===== src/rtl/gba_bus_pkg.sv =====
// Shared widths, FSM state encoding and address helper for the GBA ROM bridge.
package gba_bus_pkg;

  localparam int ADDR_W = 24;
  localparam int DATA_W = 16;

  typedef enum logic [2:0] {
    ST_IDLE,
    ST_FETCH,
    ST_HOLD,
    ST_WRITE,
    ST_DRAIN
  } state_t;

  // Halfword address increment: the low 16 bits wrap, the high byte is kept.
  function automatic logic [ADDR_W-1:0] next_addr(input logic [ADDR_W-1:0] a);
    return {a[ADDR_W-1:16], a[15:0] + 16'd1};
  endfunction

endpackage


===== src/rtl/gba_rom_bus_if.sv =====
// Backing-memory request/ack channel between the ROM bridge and its store.
interface gba_rom_bus_if;
  import gba_bus_pkg::*;

  logic              mem_req;
  logic              mem_we;
  logic [ADDR_W-1:0] mem_addr;
  logic [DATA_W-1:0] mem_wdata;
  logic [DATA_W-1:0] mem_rdata;
  logic              mem_ack;

  modport master (
    output mem_req, mem_we, mem_addr, mem_wdata,
    input  mem_rdata, mem_ack
  );

  modport slave (
    input  mem_req, mem_we, mem_addr, mem_wdata,
    output mem_rdata, mem_ack
  );

endinterface


===== src/rtl/gba_sync.sv =====
// Multi-flop synchroniser for one asynchronous GBA strobe, with edge pulses.
// STAGES must be at least 2; edges compare the two oldest flops.
module gba_sync #(
  parameter int STAGES = 2
) (
  input  logic clk,
  input  logic rst,
  input  logic d,
  output logic level,
  output logic rise,
  output logic fall
);

  logic [STAGES-1:0] sr;

  // Shift the pad value through the chain; sr[0] is the metastable stage.
  always_ff @(posedge clk) begin
    // NOTE: the chain resets to 1 (strobe deasserted) so leaving reset with an
    // idle bus shows no edge; sequential state is always assigned with <=.
    if (!rst) sr <= '1;
    else      sr <= {sr[STAGES-2:0], d};
  end

  assign level = sr[STAGES-1];
  assign rise  =  sr[STAGES-2] & ~sr[STAGES-1];
  assign fall  = ~sr[STAGES-2] &  sr[STAGES-1];

endmodule


===== src/rtl/gba_rom_bus.sv =====
// GBA cartridge ROM bus bridge: turns synchronised GBA strobes into
// single-outstanding requests on the backing-memory channel, with prefetch.
module gba_rom_bus
  import gba_bus_pkg::*;
#(
  parameter int SYNC_STAGES = 2
) (
  input  logic              clk,
  input  logic              rst,
  input  logic              gba_ncs,
  input  logic              gba_nrd,
  input  logic              gba_nwr,
  input  logic [DATA_W-1:0] gba_ad_in,
  input  logic [7:0]        gba_a_in,
  output logic [DATA_W-1:0] gba_ad_out,
  output logic              gba_ad_oe,
  gba_rom_bus_if.master     mem,
  output logic              late_err,
  output logic              busy
);

  state_t            state;
  logic [DATA_W-1:0] rd_buf;
  logic [DATA_W-1:0] pend_data;
  logic              wr_pend;

  logic ncs_lvl, ncs_rise, ncs_fall;
  logic nrd_lvl, nrd_rise, nrd_fall;
  logic nwr_lvl, nwr_rise, nwr_fall_unused;
  logic req_done;

  gba_sync #(.STAGES(SYNC_STAGES)) u_sync_ncs (
    .clk(clk), .rst(rst), .d(gba_ncs),
    .level(ncs_lvl), .rise(ncs_rise), .fall(ncs_fall)
  );

  gba_sync #(.STAGES(SYNC_STAGES)) u_sync_nrd (
    .clk(clk), .rst(rst), .d(gba_nrd),
    .level(nrd_lvl), .rise(nrd_rise), .fall(nrd_fall)
  );

  gba_sync #(.STAGES(SYNC_STAGES)) u_sync_nwr (
    .clk(clk), .rst(rst), .d(gba_nwr),
    .level(nwr_lvl), .rise(nwr_rise), .fall(nwr_fall_unused)
  );

  // An ack only counts while a request is actually open.
  assign req_done   = mem.mem_req & mem.mem_ack;

  assign gba_ad_out = rd_buf;
  assign gba_ad_oe  = ~ncs_lvl & ~nrd_lvl & nwr_lvl;
  assign busy       = (state != ST_IDLE);

  // Transaction FSM: owns the request channel, read buffer and pending write.
  always_ff @(posedge clk) begin
    if (!rst) begin
      state         <= ST_IDLE;
      mem.mem_req   <= 1'b0;
      mem.mem_we    <= 1'b0;
      mem.mem_addr  <= '0;
      mem.mem_wdata <= '0;
      rd_buf        <= '0;
      pend_data     <= '0;
      wr_pend       <= 1'b0;
      late_err      <= 1'b0;
    end else begin
      // NOTE: late_err is defaulted low every cycle, so any set below is a
      // one-cycle pulse without extra clearing logic.
      late_err <= 1'b0;

      if (ncs_rise && state != ST_IDLE && state != ST_DRAIN) begin
        // Chip select released: abandon the burst, but let an open request finish.
        wr_pend <= 1'b0;
        if (mem.mem_req && !mem.mem_ack) begin
          state <= ST_DRAIN;
        end else begin
          mem.mem_req <= 1'b0;
          mem.mem_we  <= 1'b0;
          state       <= ST_IDLE;
        end
      end else begin
        unique case (state)
          ST_IDLE: begin
            if (ncs_fall) begin
              mem.mem_addr <= {gba_a_in, gba_ad_in};
              mem.mem_we   <= 1'b0;
              mem.mem_req  <= 1'b1;
              state        <= ST_FETCH;
            end
          end

          ST_FETCH: begin
            // After a write the request drops for a cycle; raise the prefetch here.
            if (!mem.mem_req) begin
              mem.mem_req <= 1'b1;
            end else if (mem.mem_ack) begin
              rd_buf      <= mem.mem_rdata;
              mem.mem_req <= 1'b0;
              state       <= ST_HOLD;
            end
            if (nrd_fall) late_err <= 1'b1;
            if (nwr_rise) begin
              if (wr_pend) begin
                late_err <= 1'b1;
              end else begin
                wr_pend   <= 1'b1;
                pend_data <= gba_ad_in;
              end
            end
          end

          ST_HOLD: begin
            if (wr_pend) begin
              mem.mem_wdata <= pend_data;
              mem.mem_we    <= 1'b1;
              mem.mem_req   <= 1'b1;
              wr_pend       <= 1'b0;
              state         <= ST_WRITE;
            end else if (nrd_rise) begin
              mem.mem_addr <= next_addr(mem.mem_addr);
              mem.mem_we   <= 1'b0;
              mem.mem_req  <= 1'b1;
              state        <= ST_FETCH;
            end else if (nwr_rise) begin
              mem.mem_wdata <= gba_ad_in;
              mem.mem_we    <= 1'b1;
              mem.mem_req   <= 1'b1;
              state         <= ST_WRITE;
            end
          end

          ST_WRITE: begin
            if (req_done) begin
              mem.mem_req  <= 1'b0;
              mem.mem_we   <= 1'b0;
              mem.mem_addr <= next_addr(mem.mem_addr);
              state        <= ST_FETCH;
            end
          end

          ST_DRAIN: begin
            // Read data returned here is discarded; rd_buf keeps its value.
            if (req_done) begin
              mem.mem_req <= 1'b0;
              mem.mem_we  <= 1'b0;
              wr_pend     <= 1'b0;
              state       <= ST_IDLE;
            end
          end

          default: state <= ST_IDLE;
        endcase
      end
    end
  end

endmodule


===== src/flat_wrapper.sv =====
// flat-port wrapper written by rule: the top's interface ports become plain ports
module gba_rom_bus_flat import gba_bus_pkg::*;
#(
  parameter int SYNC_STAGES = 2
)
  (clk, rst, gba_ncs, gba_nrd, gba_nwr, gba_ad_in, gba_a_in, gba_ad_out, gba_ad_oe, late_err, busy, mem_mem_req, mem_mem_we, mem_mem_addr, mem_mem_wdata, mem_mem_rdata, mem_mem_ack);
  gba_rom_bus_if mem_i ();
  input  logic clk;
  input  logic rst;
  input  logic gba_ncs;
  input  logic gba_nrd;
  input  logic gba_nwr;
  input  logic [DATA_W-1:0] gba_ad_in;
  input  logic [7:0] gba_a_in;
  output logic [DATA_W-1:0] gba_ad_out;
  output logic gba_ad_oe;
  output logic late_err;
  output logic busy;
  output wire logic [$bits(mem_i.mem_req)-1:0] mem_mem_req;
  output wire logic [$bits(mem_i.mem_we)-1:0] mem_mem_we;
  output wire logic [$bits(mem_i.mem_addr)-1:0] mem_mem_addr;
  output wire logic [$bits(mem_i.mem_wdata)-1:0] mem_mem_wdata;
  input wire logic [$bits(mem_i.mem_rdata)-1:0] mem_mem_rdata;
  input wire logic [$bits(mem_i.mem_ack)-1:0] mem_mem_ack;
  assign mem_mem_req = mem_i.mem_req;
  assign mem_mem_we = mem_i.mem_we;
  assign mem_mem_addr = mem_i.mem_addr;
  assign mem_mem_wdata = mem_i.mem_wdata;
  assign mem_i.mem_rdata = mem_mem_rdata;
  assign mem_i.mem_ack = mem_mem_ack;
  gba_rom_bus #(.SYNC_STAGES(SYNC_STAGES)) u_core (.clk(clk), .rst(rst), .gba_ncs(gba_ncs), .gba_nrd(gba_nrd), .gba_nwr(gba_nwr), .gba_ad_in(gba_ad_in), .gba_a_in(gba_a_in), .gba_ad_out(gba_ad_out), .gba_ad_oe(gba_ad_oe), .mem(mem_i), .late_err(late_err), .busy(busy));
endmodule

===== config.mk =====
export PLATFORM = ihp-sg13g2
export DESIGN_NAME = gba_rom_bus_flat
export DESIGN_NICKNAME = d
export VERILOG_FILES = /design/src/rtl/gba_bus_pkg.sv /design/src/rtl/gba_rom_bus_if.sv /design/src/rtl/gba_sync.sv /design/src/rtl/gba_rom_bus.sv /design/src/flat_wrapper.sv
export SDC_FILE = /design/constraint.sdc
export NUM_CORES = 1
export LEC_CHECK = 0
export BUFFER_PORTS_ARGS = -buffer_cell sg13g2_buf_2
export CAP_MARGIN = 20
export CORE_UTILIZATION = 54
export CTS_BUF_LIST = sg13g2_buf_16
export DETAILED_ROUTE_END_ITERATION = 8
export GPL_TIMING_DRIVEN = 1
export PLACE_DENSITY = 0.8
export SLEW_MARGIN = 20
export SYNTH_ARGS = -nofsm -noshare
export SYNTH_HDL_FRONTEND = slang
export SYNTH_SLANG_ARGS = --single-unit
export TNS_END_PERCENT = 20

===== constraint.sdc =====
create_clock -name clk -period 1.37 [get_ports clk]
set_clock_uncertainty 0.15 [all_clocks]
set_input_delay 0 -clock clk [delete_from_list [all_inputs] [get_ports clk]]
set_output_delay 0 -clock clk [all_outputs]
set_load 0.01 [all_outputs]

After elaboration in Yosys (flattened, before gate mapping)
Index checks and enable logic that the tools add are counted.
{"block": "classes", "addsub": 1, "eq_ne": 20, "n_mux": 38, "n_bitwise": 19, "reduce_logical": 23}
{"operator": "16-bit two-way mux", "count": 5}
{"operator": "24-bit one-hot mux with 3 select lines", "count": 1}
{"operator": "24-bit two-way mux", "count": 2}
{"operator": "3-bit two-way mux", "count": 10}
{"operator": "16-bit by 1-bit adder with 16-bit output (second input constant)", "count": 1}
{"operator": "1-bit two-way mux", "count": 16}
{"operator": "3-bit by 1-bit != test with 1-bit output (second input constant)", "count": 5}
{"operator": "3-bit one-hot mux with 5 select lines", "count": 1}
{"operator": "5-bit AND reduction", "count": 3}
{"operator": "2-bit by 1-bit != test with 1-bit output (second input constant)", "count": 6}
{"operator": "4-bit AND reduction", "count": 3}
{"operator": "6-bit AND reduction", "count": 2}
{"operator": "1-bit NOT", "count": 11}
{"operator": "3-bit nonzero test", "count": 3}
{"operator": "1-bit AND", "count": 8}
{"operator": "3-bit by 2-bit equality test with 1-bit output (second input constant)", "count": 2}
{"operator": "1-bit one-hot mux with 3 select lines", "count": 2}
{"operator": "5-bit by 1-bit != test with 1-bit output (second input constant)", "count": 1}
{"operator": "5-bit nonzero test", "count": 1}
{"operator": "2-bit != test (second input constant)", "count": 2}
{"operator": "1-bit one-hot mux with 4 select lines", "count": 1}
{"operator": "4-bit nonzero test", "count": 1}
{"operator": "2-bit OR reduction", "count": 2}
{"operator": "3-bit by 1-bit equality test with 1-bit output (second input constant)", "count": 1}
{"operator": "9 further kinds", "count": 11}
{"block": "totals", "register_bits": 85, "out_inout_bits": 61, "wordCells": 114}

Depth between registers and ports, before layout
Gate-level depths: netlist of the first run.
{"block": "depth", "ltp_word": 7, "ltp_mapped": 9, "mapped_depth_nobuf": 5}

By module
Synthesis of the first run repeated with hierarchy kept, for this count alone.
{"block": "unflattened", "hier_cells": 532, "hier_area_um2": 8335.1}
{"module": "gba_rom_bus", "instances": 1, "cells_per_inst": 511, "area_each_um2": 7888.8}
{"module": "gba_sync", "instances": 3, "cells_per_inst": 7, "area_each_um2": 148.8}

Worst setup path before layout of the first run
Ideal clock, no wire load.
{"block": "synth_timing", "path_type": "register -> register", "startpoint": "reg u_core.mem.mem_req (netlist name)", "endpoint": "reg u_core.mem.mem_addr[0] (netlist name)", "setup_ns": 0.138, "arrival_time_ns": 0.963, "t_required_ns": 1.082, "setup_slack_ns": 0.119, "stages_incl_launch_ff": 8, "path_buffers": 2, "path_cell_list": "dfrbpq_1 > nand2_1 > a21o_1 > a221oi_1 > buf_4 > buf_16 > o21ai_1 > a221oi_1"}
{"block": "synth_via", "elab_chain_cells": 3}
{"item": "1-bit AND", "line_no": "gba_rom_bus.sv:48", "rtl": "assign req_done = mem.mem_req & mem.mem_ack;"}
{"item": "2-bit by 1-bit != test with 1-bit output (no line)"}
{"item": "6-bit AND reduction (no line)"}
No other way between the ends.
A chain may end at the register's enable or synchronous reset.

Worst setup path after layout of the first run
{"block": "layout_timing", "startpoint": "reg u_core.state[0]", "endpoint": "reg u_core.mem.mem_addr[2] (netlist name)"}
{"block": "layout_via", "elab_chain_cells": 5, "word_cells_on_any_way": 15, "cone_classes": "7 x eq/ne; 1 x mux; 1 x bitwise; 6 x reduce/logical"}
{"item": "from (decl)", "line_no": "gba_rom_bus.sv:22", "rtl": "state_t state;"}
{"item": "from (signal assigned)", "line_no": "gba_rom_bus.sv:57", "rtl": "state <= ST_IDLE;"}
{"item": "from (signal assigned)", "line_no": "gba_rom_bus.sv:75", "rtl": "state <= ST_DRAIN;"}
{"item": "from (signal assigned)", "line_no": "gba_rom_bus.sv:79", "rtl": "state <= ST_IDLE;"}
{"item": "branches (longest 5 deep; another with 6-bit AND reduction)"}
Parallel ways; which one is timed is not known.

==> summary.md, run 1 <==
| Metric | Value |
|---|---|
| Status | complete, but fails checks |
| Failing checks | fanout limit |
| Post-synthesis sequential area ratio | 0.497 |
| Gr usage total | 0.0997 |
| Wire per inst | 24.1 um |
| Crit Path Category | flip-flop to flip-flop |
| Critical Path RT | 1.31 ns |
| Largest net degree at the start of global routing | 17 |
| Metal4 routed WL | 1.28 mm |
| First-pass GRT wire length | 29.4 mm |
| Multi-input logic area | 3620 um2 |
| Max-slew violations | 0 |
| Worst r2r path cells | 7 |
| Util after Layout | 0.787 |
| Final period demand of the worst path | 1.34 ns |
| Setup crit start kind | flip-flop |
| Root Buffer | buf_16 |
| Critical path arrival | 1.27 ns |
| Post-route ant nets | 0 |
| Critical Path Slowest Stage Cell | dfrbpq_2 |
| Drt first pass iters | 4 |
| Final setup vio count | 0 |
| Antenna Cells | 0 |
| Critical Path Fanout Max | 8 |
| Top cells by area, synth | dfrbpq_1 (50%), mux2_1 (7.1%), a21oi_1 (5.0%) |
| Static Leak | 0.299 uW |
| Die Ht | 160 um |
| Setup crit end | u_core.mem.mem_addr[2] |
| Routability cong. | 0.520 |
| Crit share post-route | 0.975 |
| Most frequent cells in the layout | buf_2 (123), tiehi (85), dfrbpq_1 (82), nand2_1 (51), buf_1 (49) |
| # fillers | 583 |
| Well-Tap Cells | 0 |
| Post-layout nets | 842 |
| Via density | 5.60 |
| Pwr Density | 697 nW/um2 |
| Core ar. | 15000 um2 |
| Max-fanout violation count | 1 |
| Max Cap Viol | 0 |
| Post-synthesis register bit count | 85 |
| Synth unique cells | 32 |
| PnR worst setup slack | 0.0348 ns |
| RSZ-0062 raised after global routing | yes |
| Critical path's largest stage delay | 0.24 ns |
| Critical Path Source | u_core.state[0] |
| Max Clock Freq | 749 MHz |
| Commonest non-fill, non-tap cell in the layout | buf_2 |
| Port buffer count | 106 |
| Routed wire length | 19.4 mm |
| Sequential cell area | 4170 um2 |
| CP endpoint kind | flip-flop |
| Global route overflow | 0 |
| Wl on Metal2 | 11.1 mm |
| Die Area | 25500 um2 |
| I/O pin count | 107 |
| Share of layout cells above drive strength 1 | 0.216 |
| Vias in the first global route | 4339 |
| H-tree levels | 4 |
| Hold Path Class | flip-flop to flip-flop |
| Detail Route Metal3 WL | 7.03 mm |
| Top-area cell type share of the netlist area | 0.497 |
| Area delta synth->final | 40.8% |
| Final hold viol count | 0 |
| Die Width | 160 um |
| Setup WS pre-CTS | -0.0537 ns |
| Antenna violations before repair | 0 |
| R2R Setup Slk | 0.03 ns |
| Via Count | 4504 |
| Normalized max-slew margin | 0.915 |
| Worst-margin pin slew | 0.214 ns |
| Reg2reg start | u_core.state[0] |
| Avg Cell Area, Syn | 16.6 um2 |
| Starting density of the core | 0.559 |
| CTS tree | done |
| Drt drc | 0 |
| Worst path cell trace | or2_1 -> nor2_2 -> a221oi_1 -> buf_2 -> buf_4 -> nor2b_1 -> o21ai_1 |
| Row cnt | 32 |
| Syn Std Cell Area | 8380 um2 |
| Skew-Pair Late Insertion Delay | 0.21 ns |
| Clock buffer depth | 2 |
| Reg-to-Reg End | u_core.mem.mem_addr[2] |
| Initial DRC Count | 300 |
| DP HPWL | 13.5 mm |
| CTS clock-pin slew for the worst setup and hold paths | 0.02 ns |
| Count of warnings emitted by yosys | 1 |
| Sink Count | 85 |
| Yosys top cell by area | dfrbpq_1 |
| Post-Synthesis Cells | 506 |
| CTS buffer count | 17 |
| Worst VDD drop | 42700 uV |
sequential cells by signal, summed over array words and instances (netlist names):
signal                cells
u_core.u_sync_nrd.sr      2
u_core.u_sync_ncs.sr      2
u_core.mem.mem_req        1
u_core.wr_pend            1
u_core.gba_ad_out        16
u_core.mem.mem_wdata     16
u_core.late_err           1
u_core.state              3
u_core.mem.mem_addr      24
u_core.u_sync_nwr.sr      2
u_core.mem.mem_we         1
u_core.pend_data         16
stage by stage:
stage	TNS [ns]	hold WS [ns]	total power, uW	cells	cell area, um2
floorplan	0	-0.0532	4950	590	8990
global placement	0	0.0119	5300	723	10000
finish	0	0.139	8220	805	11800
global route	-0.824	0.154	8510	805	11800
detailed placement	-1.05	0.0115	5350	723	10000
CTS	0	0.146	8110	798	11600
cell families after synthesis:
kind of cell,Yosys count,share of synthesized area
other,1,0.000866
DFF,85,0.497
muxes,33,0.0715
buffers and inverters,62,0.0767
and+or+nand+nor,230,0.242
AOI/OAI and AO/OA,95,0.112
layer usage:
metal	track usage	share of wire	vias to the layer above
Metal2	0.283	0.57	1986
Metal1	-	-	2290
Metal4	0.00566	0.066	0
Metal3	0.130	0.36	228
Metal5	0	0	-
cells in the mapped netlist, drive strengths merged:
library cell  number
a21o              13
nand3b             1
nand2b            27
nand2             52
nor3              30
o21ai             28
or3                1
a21oi             46
or2                4
nor2              25
a221oi             4
inv               19
and3               3
a22oi              4
nor2b             24
dfrbpq            85
nand4              6
and4               5
nand3             23
mux2              33
buf               43
and2              25
tiehi              1
nor4               4
worst max-delay path, delay by kind of cell, from the launching register on:
family,cells,cell delay [ns]
buffers and inverters,2,0.29
flip-flops,1,0.24
AND/OR/NAND/NOR,3,0.29
AO/OA/AOI/OAI,2,0.24
layout make-up:
type	count	share of cell area
clock inverters	11	0.00508
inverters	19	0.00939
flip-flops and latches	85	0.354
multi-input cells	358	0.307
repair buffers	230	0.207
clock buffers	17	0.0654
tie cells	85	0.0523
worst min-delay path by stage:
stage / from / cells after the start / endpoint / slack, ns
after floorplan: gba_ncs / 1 / u_core.u_sync_ncs.sr[0] / -0.05
after global placement: gba_ncs / 2 / u_core.u_sync_ncs.sr[0] / 0.01
after detailed placement: gba_ncs / 2 / u_core.u_sync_ncs.sr[0] / 0.01
after CTS: u_core.mem.mem_addr[21] / 2 / u_core.mem.mem_addr[21] / 0.15
after global routing: gba_ncs / 3 / u_core.u_sync_ncs.sr[0] / 0.15
final: u_core.mem.mem_we / 2 / u_core.mem.mem_we / 0.14
what timing repair did:
item,CTS,global route
pin swaps,2,5
resized for setup,6,30
setup buffers,2,7
endpoints found under the hold margin,79,0
setup endpoints to repair,41,73
hold buffers,45,0
where the power goes:
| group | internal [uW] | switching, uW |
|---|---|---|
| registers | 3690 | 140 |
| logic | 829 | 934 |
| clock network | 1810 | 817 |
Note: power is estimated with default switching activity, not from simulation.
==> inputs of run 2 (changes only) <==
--- a/config.mk
+++ b/config.mk
@@ -6,4 +6,5 @@
 export NUM_CORES = 1
 export LEC_CHECK = 0
+export ABC_AREA = 1
 export BUFFER_PORTS_ARGS = -buffer_cell sg13g2_buf_2
 export CAP_MARGIN = 20
@@ -12,5 +13,5 @@
 export DETAILED_ROUTE_END_ITERATION = 8
 export GPL_TIMING_DRIVEN = 1
-export PLACE_DENSITY = 0.8
+export PLACE_DENSITY = 0.82
 export SLEW_MARGIN = 20
 export SYNTH_ARGS = -nofsm -noshare
--- a/constraint.sdc
+++ b/constraint.sdc
@@ -3,3 +3,3 @@
 set_input_delay 0 -clock clk [delete_from_list [all_inputs] [get_ports clk]]
 set_output_delay 0 -clock clk [all_outputs]
-set_load 0.01 [all_outputs]
+set_load 0.1 [all_outputs]
==> run 2 against run 1 <==
Compared with the run above:
- sequential cell count is the same
- fmax shrank 16%
- via count grew 11%
- clock power is essentially flat
- sequential share of layout area grew 0.22 points
- utilization grew 9.4 points
- count of clock-buffer cells in the layout is the same
- the run ends with fanout limit, setup timing unresolved
- non-clock buffer count grew 30
- register-to-register slack lost 0.26 ns
- highest routed layer is now Metal5
==> summary.md, run 2 <==
| Metric | Value |
|---|---|
| Antenna Cells | 0 (unchanged) |
| Routed wire length | 22.2 mm (was 19.4 mm) |
| Critical path's largest stage delay | 0.20 ns (was 0.24 ns) |
| Pwr Density | 838 nW/um2 (was 697 nW/um2) |
| Skew-Pair Late Insertion Delay | 0.21 ns (about the same) |
| Worst path cell trace | inv_1 -> nor3_2 -> nand4_1 -> nor3_2 -> nand4_1 -> buf_1 -> a21oi_2 -> inv_2 -> a221oi_1 (was or2_1 -> nor2_2 -> a221oi_1 -> buf_2 -> buf_4 -> nor2b_1 -> o21ai_1) |
| Avg Cell Area, Syn | 15.4 um2 (was 16.6 um2) |
| Critical Path Fanout Max | 3 (was 8) |
| Final non-filler cell total | 834 (was 805) |
| Worst VDD drop | 14700 uV (was 42700 uV) |
| Via density | 5.98 (was 5.60) |
| Status | complete, but fails checks (unchanged) |
| Pint | 6630 uW (was 6330 uW) |
| Row cnt | 30 (was 32) |
| CP endpoint kind | flip-flop (unchanged) |
| Normalized max-slew margin | 0.908 (was 0.915) |
| Max-slew violations | 0 (unchanged) |
| Setup WS pre-CTS | -0.191 ns (was -0.0537 ns) |
| Share of layout cells above drive strength 1 | 0.267 (was 0.216) |
| Final period demand of the worst path | 1.59 ns (was 1.34 ns) |
| Top cells by area, synth | dfrbpq_1 (55%), a21oi_1 (13%), o21ai_1 (7.6%) (was dfrbpq_1 (50%), mux2_1 (7.1%), a21oi_1 (5.0%)) |
| Yosys top cell by area | dfrbpq_1 (unchanged) |
| Worst-margin pin slew | 0.230 ns (was 0.214 ns) |
| Count leader, synth | a21oi_1 (was dfrbpq_1) |
| Clock buffer depth | 2 (unchanged) |
| Syn Std Cell Area | 7540 um2 (was 8380 um2) |
| Setup crit start kind | flip-flop (unchanged) |
| Max Cap Viol | 0 (unchanged) |
| Switching share of power | 0.327 (was 0.230) |
| H-tree levels | 4 (unchanged) |
| Max reg flops | 24 (unchanged) |
| Die Width | 153 um (was 160 um) |
| Initial DRC Count | 445 (was 300) |
| Die Area | 23500 um2 (was 25500 um2) |
| Global route overflow | 0 (unchanged) |
| Vias in the first global route | 4435 (was 4339) |
| Critical Path Slowest Stage Cell | nand4_1 (was dfrbpq_2) |
| Synth top cells by count | a21oi_1 (104), dfrbpq_1 (85), inv_1 (67) (was dfrbpq_1 (85), nand2_1 (52), a21oi_1 (46)) |
| Drt first pass iters | 5 (was 4) |
| Critical Path RT | 1.26 ns (was 1.31 ns) |
| Sink Count | 85 (unchanged) |
| Area delta synth->final | 56.0% (was 40.8%) |
| Final setup vio count | 50 (was 0) |
| DP Cell Count | 736 (was 723) |
| Post-layout nets | 869 (was 842) |
| CTS buffer count | 17 (unchanged) |
| First-pass GRT wire length | 30.1 mm (was 29.4 mm) |
| Core ar. | 13300 um2 (was 15000 um2) |
| Count of warnings emitted by yosys | 1 (unchanged) |
| Sequential power share | 0.411 (was 0.466) |
| Final hold viol count | 0 (unchanged) |
| Commonest non-fill, non-tap cell in the layout | buf_2 (unchanged) |
| Synth unique cells | 28 (was 32) |
| CP top delay family | simple AND/OR/NAND/NOR gates (unchanged) |
| Die Ht | 153 um (was 160 um) |
| DP HPWL | 13.4 mm (was 13.5 mm) |
| Starting density of the core | 0.565 (was 0.559) |
| I/O pin count | 107 (unchanged) |
| WP buf/inv | 3 (was 2) |
| Most flops, register | u_core.mem.mem_addr (unchanged) |
| Drt drc | 0 (unchanged) |
| PnR worst setup slack | -0.222 ns (was 0.0348 ns) |
| Port buffer count | 106 (unchanged) |
| Routability cong. | 0.526 (was 0.520) |
| Antenna violations before repair | 0 (unchanged) |
| Wire per inst | 26.6 um (was 24.1 um) |
| Logic pwr share | 0.320 (was 0.214) |
| P_sw | 3220 uW (was 1890 uW) |
| Critical path arrival | 1.48 ns (was 1.27 ns) |
| Post-route ant nets | 0 (unchanged) |
| Post-Synthesis Cells | 489 (was 506) |
| CTS clock-pin slew for the worst setup and hold paths | 0.03 ns (was 0.02 ns) |
| Post-synthesis sequential area ratio | 0.552 (was 0.497) |
| Clock Power Share | 0.269 (was 0.320) |
| RSZ-0062 raised after global routing | yes (unchanged) |
| Top-area cell type share of the netlist area | 0.552 (was 0.497) |
| Max-fanout violation count | 1 (unchanged) |
| Static Leak | 0.221 uW (was 0.299 uW) |
| Well-Tap Cells | 0 (unchanged) |
| Root Buffer | buf_16 (unchanged) |
| Failing checks | fanout limit, setup timing (was fanout limit) |
| Most used DFF post-synth | dfrbpq_1 (unchanged) |
| Via Count | 4984 (was 4504) |
| Hold Path Class | flip-flop to flip-flop (unchanged) |
| Crit share post-route | 1.16 (was 0.975) |
| Crit Path Category | flip-flop to flip-flop (unchanged) |
| Max Clock Freq | 628 MHz (was 749 MHz) |
| Most frequent cells in the layout | buf_2 (116), a21oi_1 (89), tiehi (85), buf_1 (77), dfrbpq_1 (75) (was buf_2 (123), tiehi (85), dfrbpq_1 (82), nand2_1 (51), buf_1 (49)) |
| Post-synthesis register bit count | 85 (unchanged) |
| Largest net degree at the start of global routing | 17 (unchanged) |
| CTS tree | done (unchanged) |
| Gr usage total | 0.112 (was 0.0997) |
## run 2: layout make-up
type	count	area, um2
flip-flops and latches	85	4180
multi-input cells	304	2900
repair buffers	260	2810
fillers	385	1580
clock buffers	17	771
tie cells	85	617
inverters	70	408
clock inverters	13	70.8
## run 2: what timing repair did
item                                    4_1_cts  5_1_grt
endpoints found under the setup margin       75       76
setup buffers                                 8       18
hold buffers                                 45        0
pin swaps                                     6       24
endpoints found under the hold margin        75        0
gates resized for setup                      21       56
## run 2: metal layers
metal   vias to the layer above  global-route usage  routed length [um]
Metal1                     2288                   -                   -
Metal5                        -                   0                  12
Metal4                        2             0.00312                2050
Metal3                      366               0.158                8660
Metal2                     2328               0.305               11500
## run 2: kinds of logic after synthesis
logic type,count (synthesis),synth area share
AOI/OAI and AO/OA,179,0.223
and+or+nand+nor,123,0.134
buffers and inverters,99,0.0864
DFF,85,0.552
xor gates and xnor gates,2,0.00385
other,1,0.000963
## run 2: final timing paths
| path | startpoint | end | slack [ns] | depth (start not counted) |
|---|---|---|---|---|
| max | u_core.mem.mem_addr[3] | u_core.mem.mem_addr[12] | -0.22 | 9 |
| min | u_core.gba_ad_out[2] | u_core.gba_ad_out[2] | 0.14 | 2 |
| max reg2reg | u_core.mem.mem_addr[3] | u_core.mem.mem_addr[12] | -0.22 | 9 |
| min reg2reg | u_core.gba_ad_out[2] | u_core.gba_ad_out[2] | 0.14 | 2 |
## run 2: power groups by stage
| stage | Sequential [uW] | Clock [uW] | Combinational, uW |
|---|---|---|---|
| 2_1_floorplan | 5040 | 0 | 919 |
| 5_1_grt | 4080 | 2760 | 3340 |
| 3_5_place_dp | 4050 | 0 | 2620 |
| 4_1_cts | 4030 | 2650 | 2810 |
| 3_3_place_gp | 4040 | 0 | 2550 |
| 6_report | 4050 | 2650 | 3160 |
## run 2: worst min-delay path: cells and delay by family (launching register included)
family	cells	cell delay, ns
flip-flops	1	0.17
buffers and inverters	1	0.04
AO/OA/AOI/OAI	1	0.05
## run 2: metrics by stage
stage	total power [uW]	hold WS [ns]	cell area, um2	TNS, ns	util
finish	9850	0.139	11800	-4.38	0.881
global route	10200	0.159	11800	-9.72	0.881
CTS	9490	0.137	11300	-2.03	0.850
detailed placement	6670	0.0144	9630	-4.59	0.722
global placement	6590	0.00917	9630	-0.971	0.722
floorplan	5960	-0.0532	8200	-2.01	-
==> inputs of run 3 (changes only) <==
Settings changed: CORE_UTILIZATION 54 to 30, PLACE_DENSITY 0.82 to 0.5.
==> run 3 against run 2 <==
Compared with the run above:
- the flow still finishes with violations (fanout limit, setup timing)
- final cell count up 0.72%
- wire length decreased by 23%
- utilization down 41 points
- total power decreased by 2.4%
- register-to-register slack gained 0.10 ns
- fmax grew 7.0%
- largest cell class unchanged
- largest power group unchanged
==> summary.md, run 3 (synthesis gave the netlist of run 2 again) <==
| Metric | Value |
|---|---|
| CP top delay family | simple AND/OR/NAND/NOR gates (unchanged) |
| Clock buffer depth | 2 (unchanged) |
| Setup WS pre-CTS | -0.117 ns (was -0.191 ns) |
| DP HPWL | 13.3 mm (was 13.4 mm) |
| Drt first pass iters | 4 (was 5) |
| First-pass GRT wire length | 27.4 mm (was 30.1 mm) |
| Die Ht | 194 um (was 153 um) |
| Final period demand of the worst path | 1.49 ns (was 1.59 ns) |
| I/O pin count | 107 (unchanged) |
| Final non-filler cell total | 840 (was 834) |
| Commonest non-fill, non-tap cell in the layout | buf_2 (unchanged) |
| Max Clock Freq | 672 MHz (was 628 MHz) |
| Starting density of the core | 0.308 (was 0.565) |
| Status | complete, but fails checks (unchanged) |
| Worst VDD drop | 16400 uV (was 14700 uV) |
| DP Cell Count | 748 (was 736) |
| Max-fanout violation count | 1 (unchanged) |
| Pwr Density | 826 nW/um2 (was 838 nW/um2) |
| Critical Path RT | 1.31 ns (was 1.26 ns) |
| Post-layout nets | 874 (was 869) |
| Largest net degree at the start of global routing | 17 (unchanged) |
| # fillers | 1469 (was 385) |
| CTS buffer count | 17 (unchanged) |
| Final setup vio count | 22 (was 50) |
| Setup crit start kind | flip-flop (unchanged) |
| Critical path arrival | 1.43 ns (was 1.48 ns) |
| Sink Count | 85 (unchanged) |
| H-tree levels | 4 (unchanged) |
| Post-route ant nets | 0 (unchanged) |
| Skew-Pair Late Insertion Delay | 0.22 ns (was 0.21 ns) |
| Routability cong. | 0.524 (was 0.526) |
| Metal4 routed WL | 89 um (was 2.05 mm) |
| Vias in the first global route | 4504 (was 4435) |
| Routed wire length | 17.2 mm (was 22.2 mm) |
| Util after Layout | 0.476 (was 0.881) |
| Max Cap Viol | 0 (unchanged) |
| Most frequent cells in the layout | buf_2 (119), a21oi_1 (90), buf_1 (90), tiehi (85), dfrbpq_1 (74) (was buf_2 (116), a21oi_1 (89), tiehi (85), buf_1 (77), dfrbpq_1 (75)) |
| RSZ-0062 raised after global routing | yes (unchanged) |
| Static Leak | 0.877 uW (was 0.221 uW) |
| Top cell by count, worst path | nor3_2 |
| CP endpoint kind | flip-flop (unchanged) |
| Failing checks | fanout limit, setup timing (unchanged) |
| Port buffer count | 106 (unchanged) |
| Root Buffer | buf_16 (unchanged) |
| Sequential cell area | 4180 um2 (about the same) |
| Die Area | 37400 um2 (was 23500 um2) |
| Area delta synth->final | 54.5% (was 56.0%) |
| Gr usage total | 0.0638 (was 0.112) |
| Via Count | 4102 (was 4984) |
| Critical path's largest stage delay | 0.18 ns (was 0.20 ns) |
| Share of layout cells above drive strength 1 | 0.252 (was 0.267) |
| Antenna Cells | 0 (unchanged) |
| Max-slew violations | 0 (unchanged) |
| Well-Tap Cells | 0 (unchanged) |
| Via density | 4.88 (was 5.98) |
| Wire per inst | 20.4 um (was 26.6 um) |
| Worst-margin pin slew | 0.225 ns (was 0.230 ns) |
| Worst path cell trace | nand2_2 -> nor3_2 -> nand4_1 -> nor3_2 -> nand4_1 -> buf_2 -> nor3_2 -> nand3_1 -> nand3_1 -> nand2_1 -> a21oi_2 (was inv_1 -> nor3_2 -> nand4_1 -> nor3_2 -> nand4_1 -> buf_1 -> a21oi_2 -> inv_2 -> a221oi_1) |
| Drt drc | 0 (unchanged) |
| Normalized max-slew margin | 0.910 (was 0.908) |
| Critical Path Fanout Max | 3 (unchanged) |
| Hold Path Class | flip-flop to flip-flop (unchanged) |
| Final hold slack | 0.134 ns (was 0.139 ns) |
| Row cnt | 41 (was 30) |
| Final hold viol count | 0 (unchanged) |
| CTS clock-pin slew for the worst setup and hold paths | 0.02 ns (was 0.03 ns) |
| Core ar. | 24500 um2 (was 13300 um2) |
| Detail Route Metal3 WL | 8.44 mm (was 8.66 mm) |
| Crit Path Category | flip-flop to flip-flop (unchanged) |
| WP buf/inv | 1 (was 3) |
| Die Width | 194 um (was 153 um) |
| Antenna violations before repair | 0 (unchanged) |
| Crit share post-route | 1.09 (was 1.16) |
| Max reg flops | 24 (unchanged) |
| Multi-input logic area | 2870 um2 (was 2900 um2) |
| Most flops, register | u_core.mem.mem_addr (unchanged) |
| PnR worst setup slack | -0.117 ns (was -0.222 ns) |
| Critical Path Slowest Stage Cell | dfrbpq_2 (was nand4_1) |
| Initial DRC Count | 199 (was 445) |
| CTS tree | done (unchanged) |
| Global route overflow | 0 (unchanged) |
| Wl on Metal2 | 8.62 mm (was 11.5 mm) |
[run 3: area by class of cell]
class / instances / share of cell area
clock buffer: 17 / 0.0662
timing repair buffer: 265 / 0.233
sequential: 85 / 0.359
inverter: 70 / 0.0357
clock inverter: 14 / 0.00654
tie: 85 / 0.0530
multi-input combinational: 304 / 0.247
[run 3: layer usage]
layer | GRT usage | vias up | share of wire
Metal5 | 0 | - | 0.00093
Metal4 | 0 | 3 | 0.0052
Metal3 | 0.114 | 29 | 0.49
Metal2 | 0.144 | 1771 | 0.50
Metal1 | - | 2299 | -
[run 3: path summary, 6_finish.rpt]
kind / from / to / slack [ns] / cells after the start
worst max-delay path: u_core.mem.mem_addr[1] / u_core.mem.mem_addr[15] / -0.12 / 11
worst min-delay path: u_core.gba_ad_out[0] / u_core.gba_ad_out[0] / 0.13 / 2
worst max register to register: u_core.mem.mem_addr[1] / u_core.mem.mem_addr[15] / -0.12 / 11
worst min register to register: u_core.gba_ad_out[0] / u_core.gba_ad_out[0] / 0.13 / 2
[run 3: power breakdown]
part           internal, uW  switching, uW
logic                   908           2050
clock network          1820            815
registers              3870            162
total                  6590           3020
[run 3: through the flow]
step / cell area (um2) / TNS [ns] / total power (uW)
6_report: 11600 / -0.569 / 9620
3_5_place_dp: 9670 / -2.12 / 6680
3_3_place_gp: 9670 / -1.71 / 6660
4_1_cts: 11500 / -0.513 / 9580
5_1_grt: 11600 / -4.17 / 10000
2_1_floorplan: 8200 / -2.01 / 5960
[run 3: worst register-to-register path, stage delays in order, from the launching register on]
cell and delay (ns):
dfrbpq_2 0.18, nand2_2 0.06, nor3_2 0.09, nand4_1 0.15
nor3_2 0.11, nand4_1 0.11, buf_2 0.11, nor3_2 0.11
nand3_1 0.09, nand3_1 0.06, nand2_1 0.07, a21oi_2 0.07
[run 3: repair_timing]
action / 4_1_cts / 5_1_grt
setup buffers: 10 / 10
pin swaps: 7 / 17
resized for setup: 30 / 30
hold buffers: 45 / 0
endpoints found under the hold margin: 77 / 0
setup endpoints to repair: 33 / 66
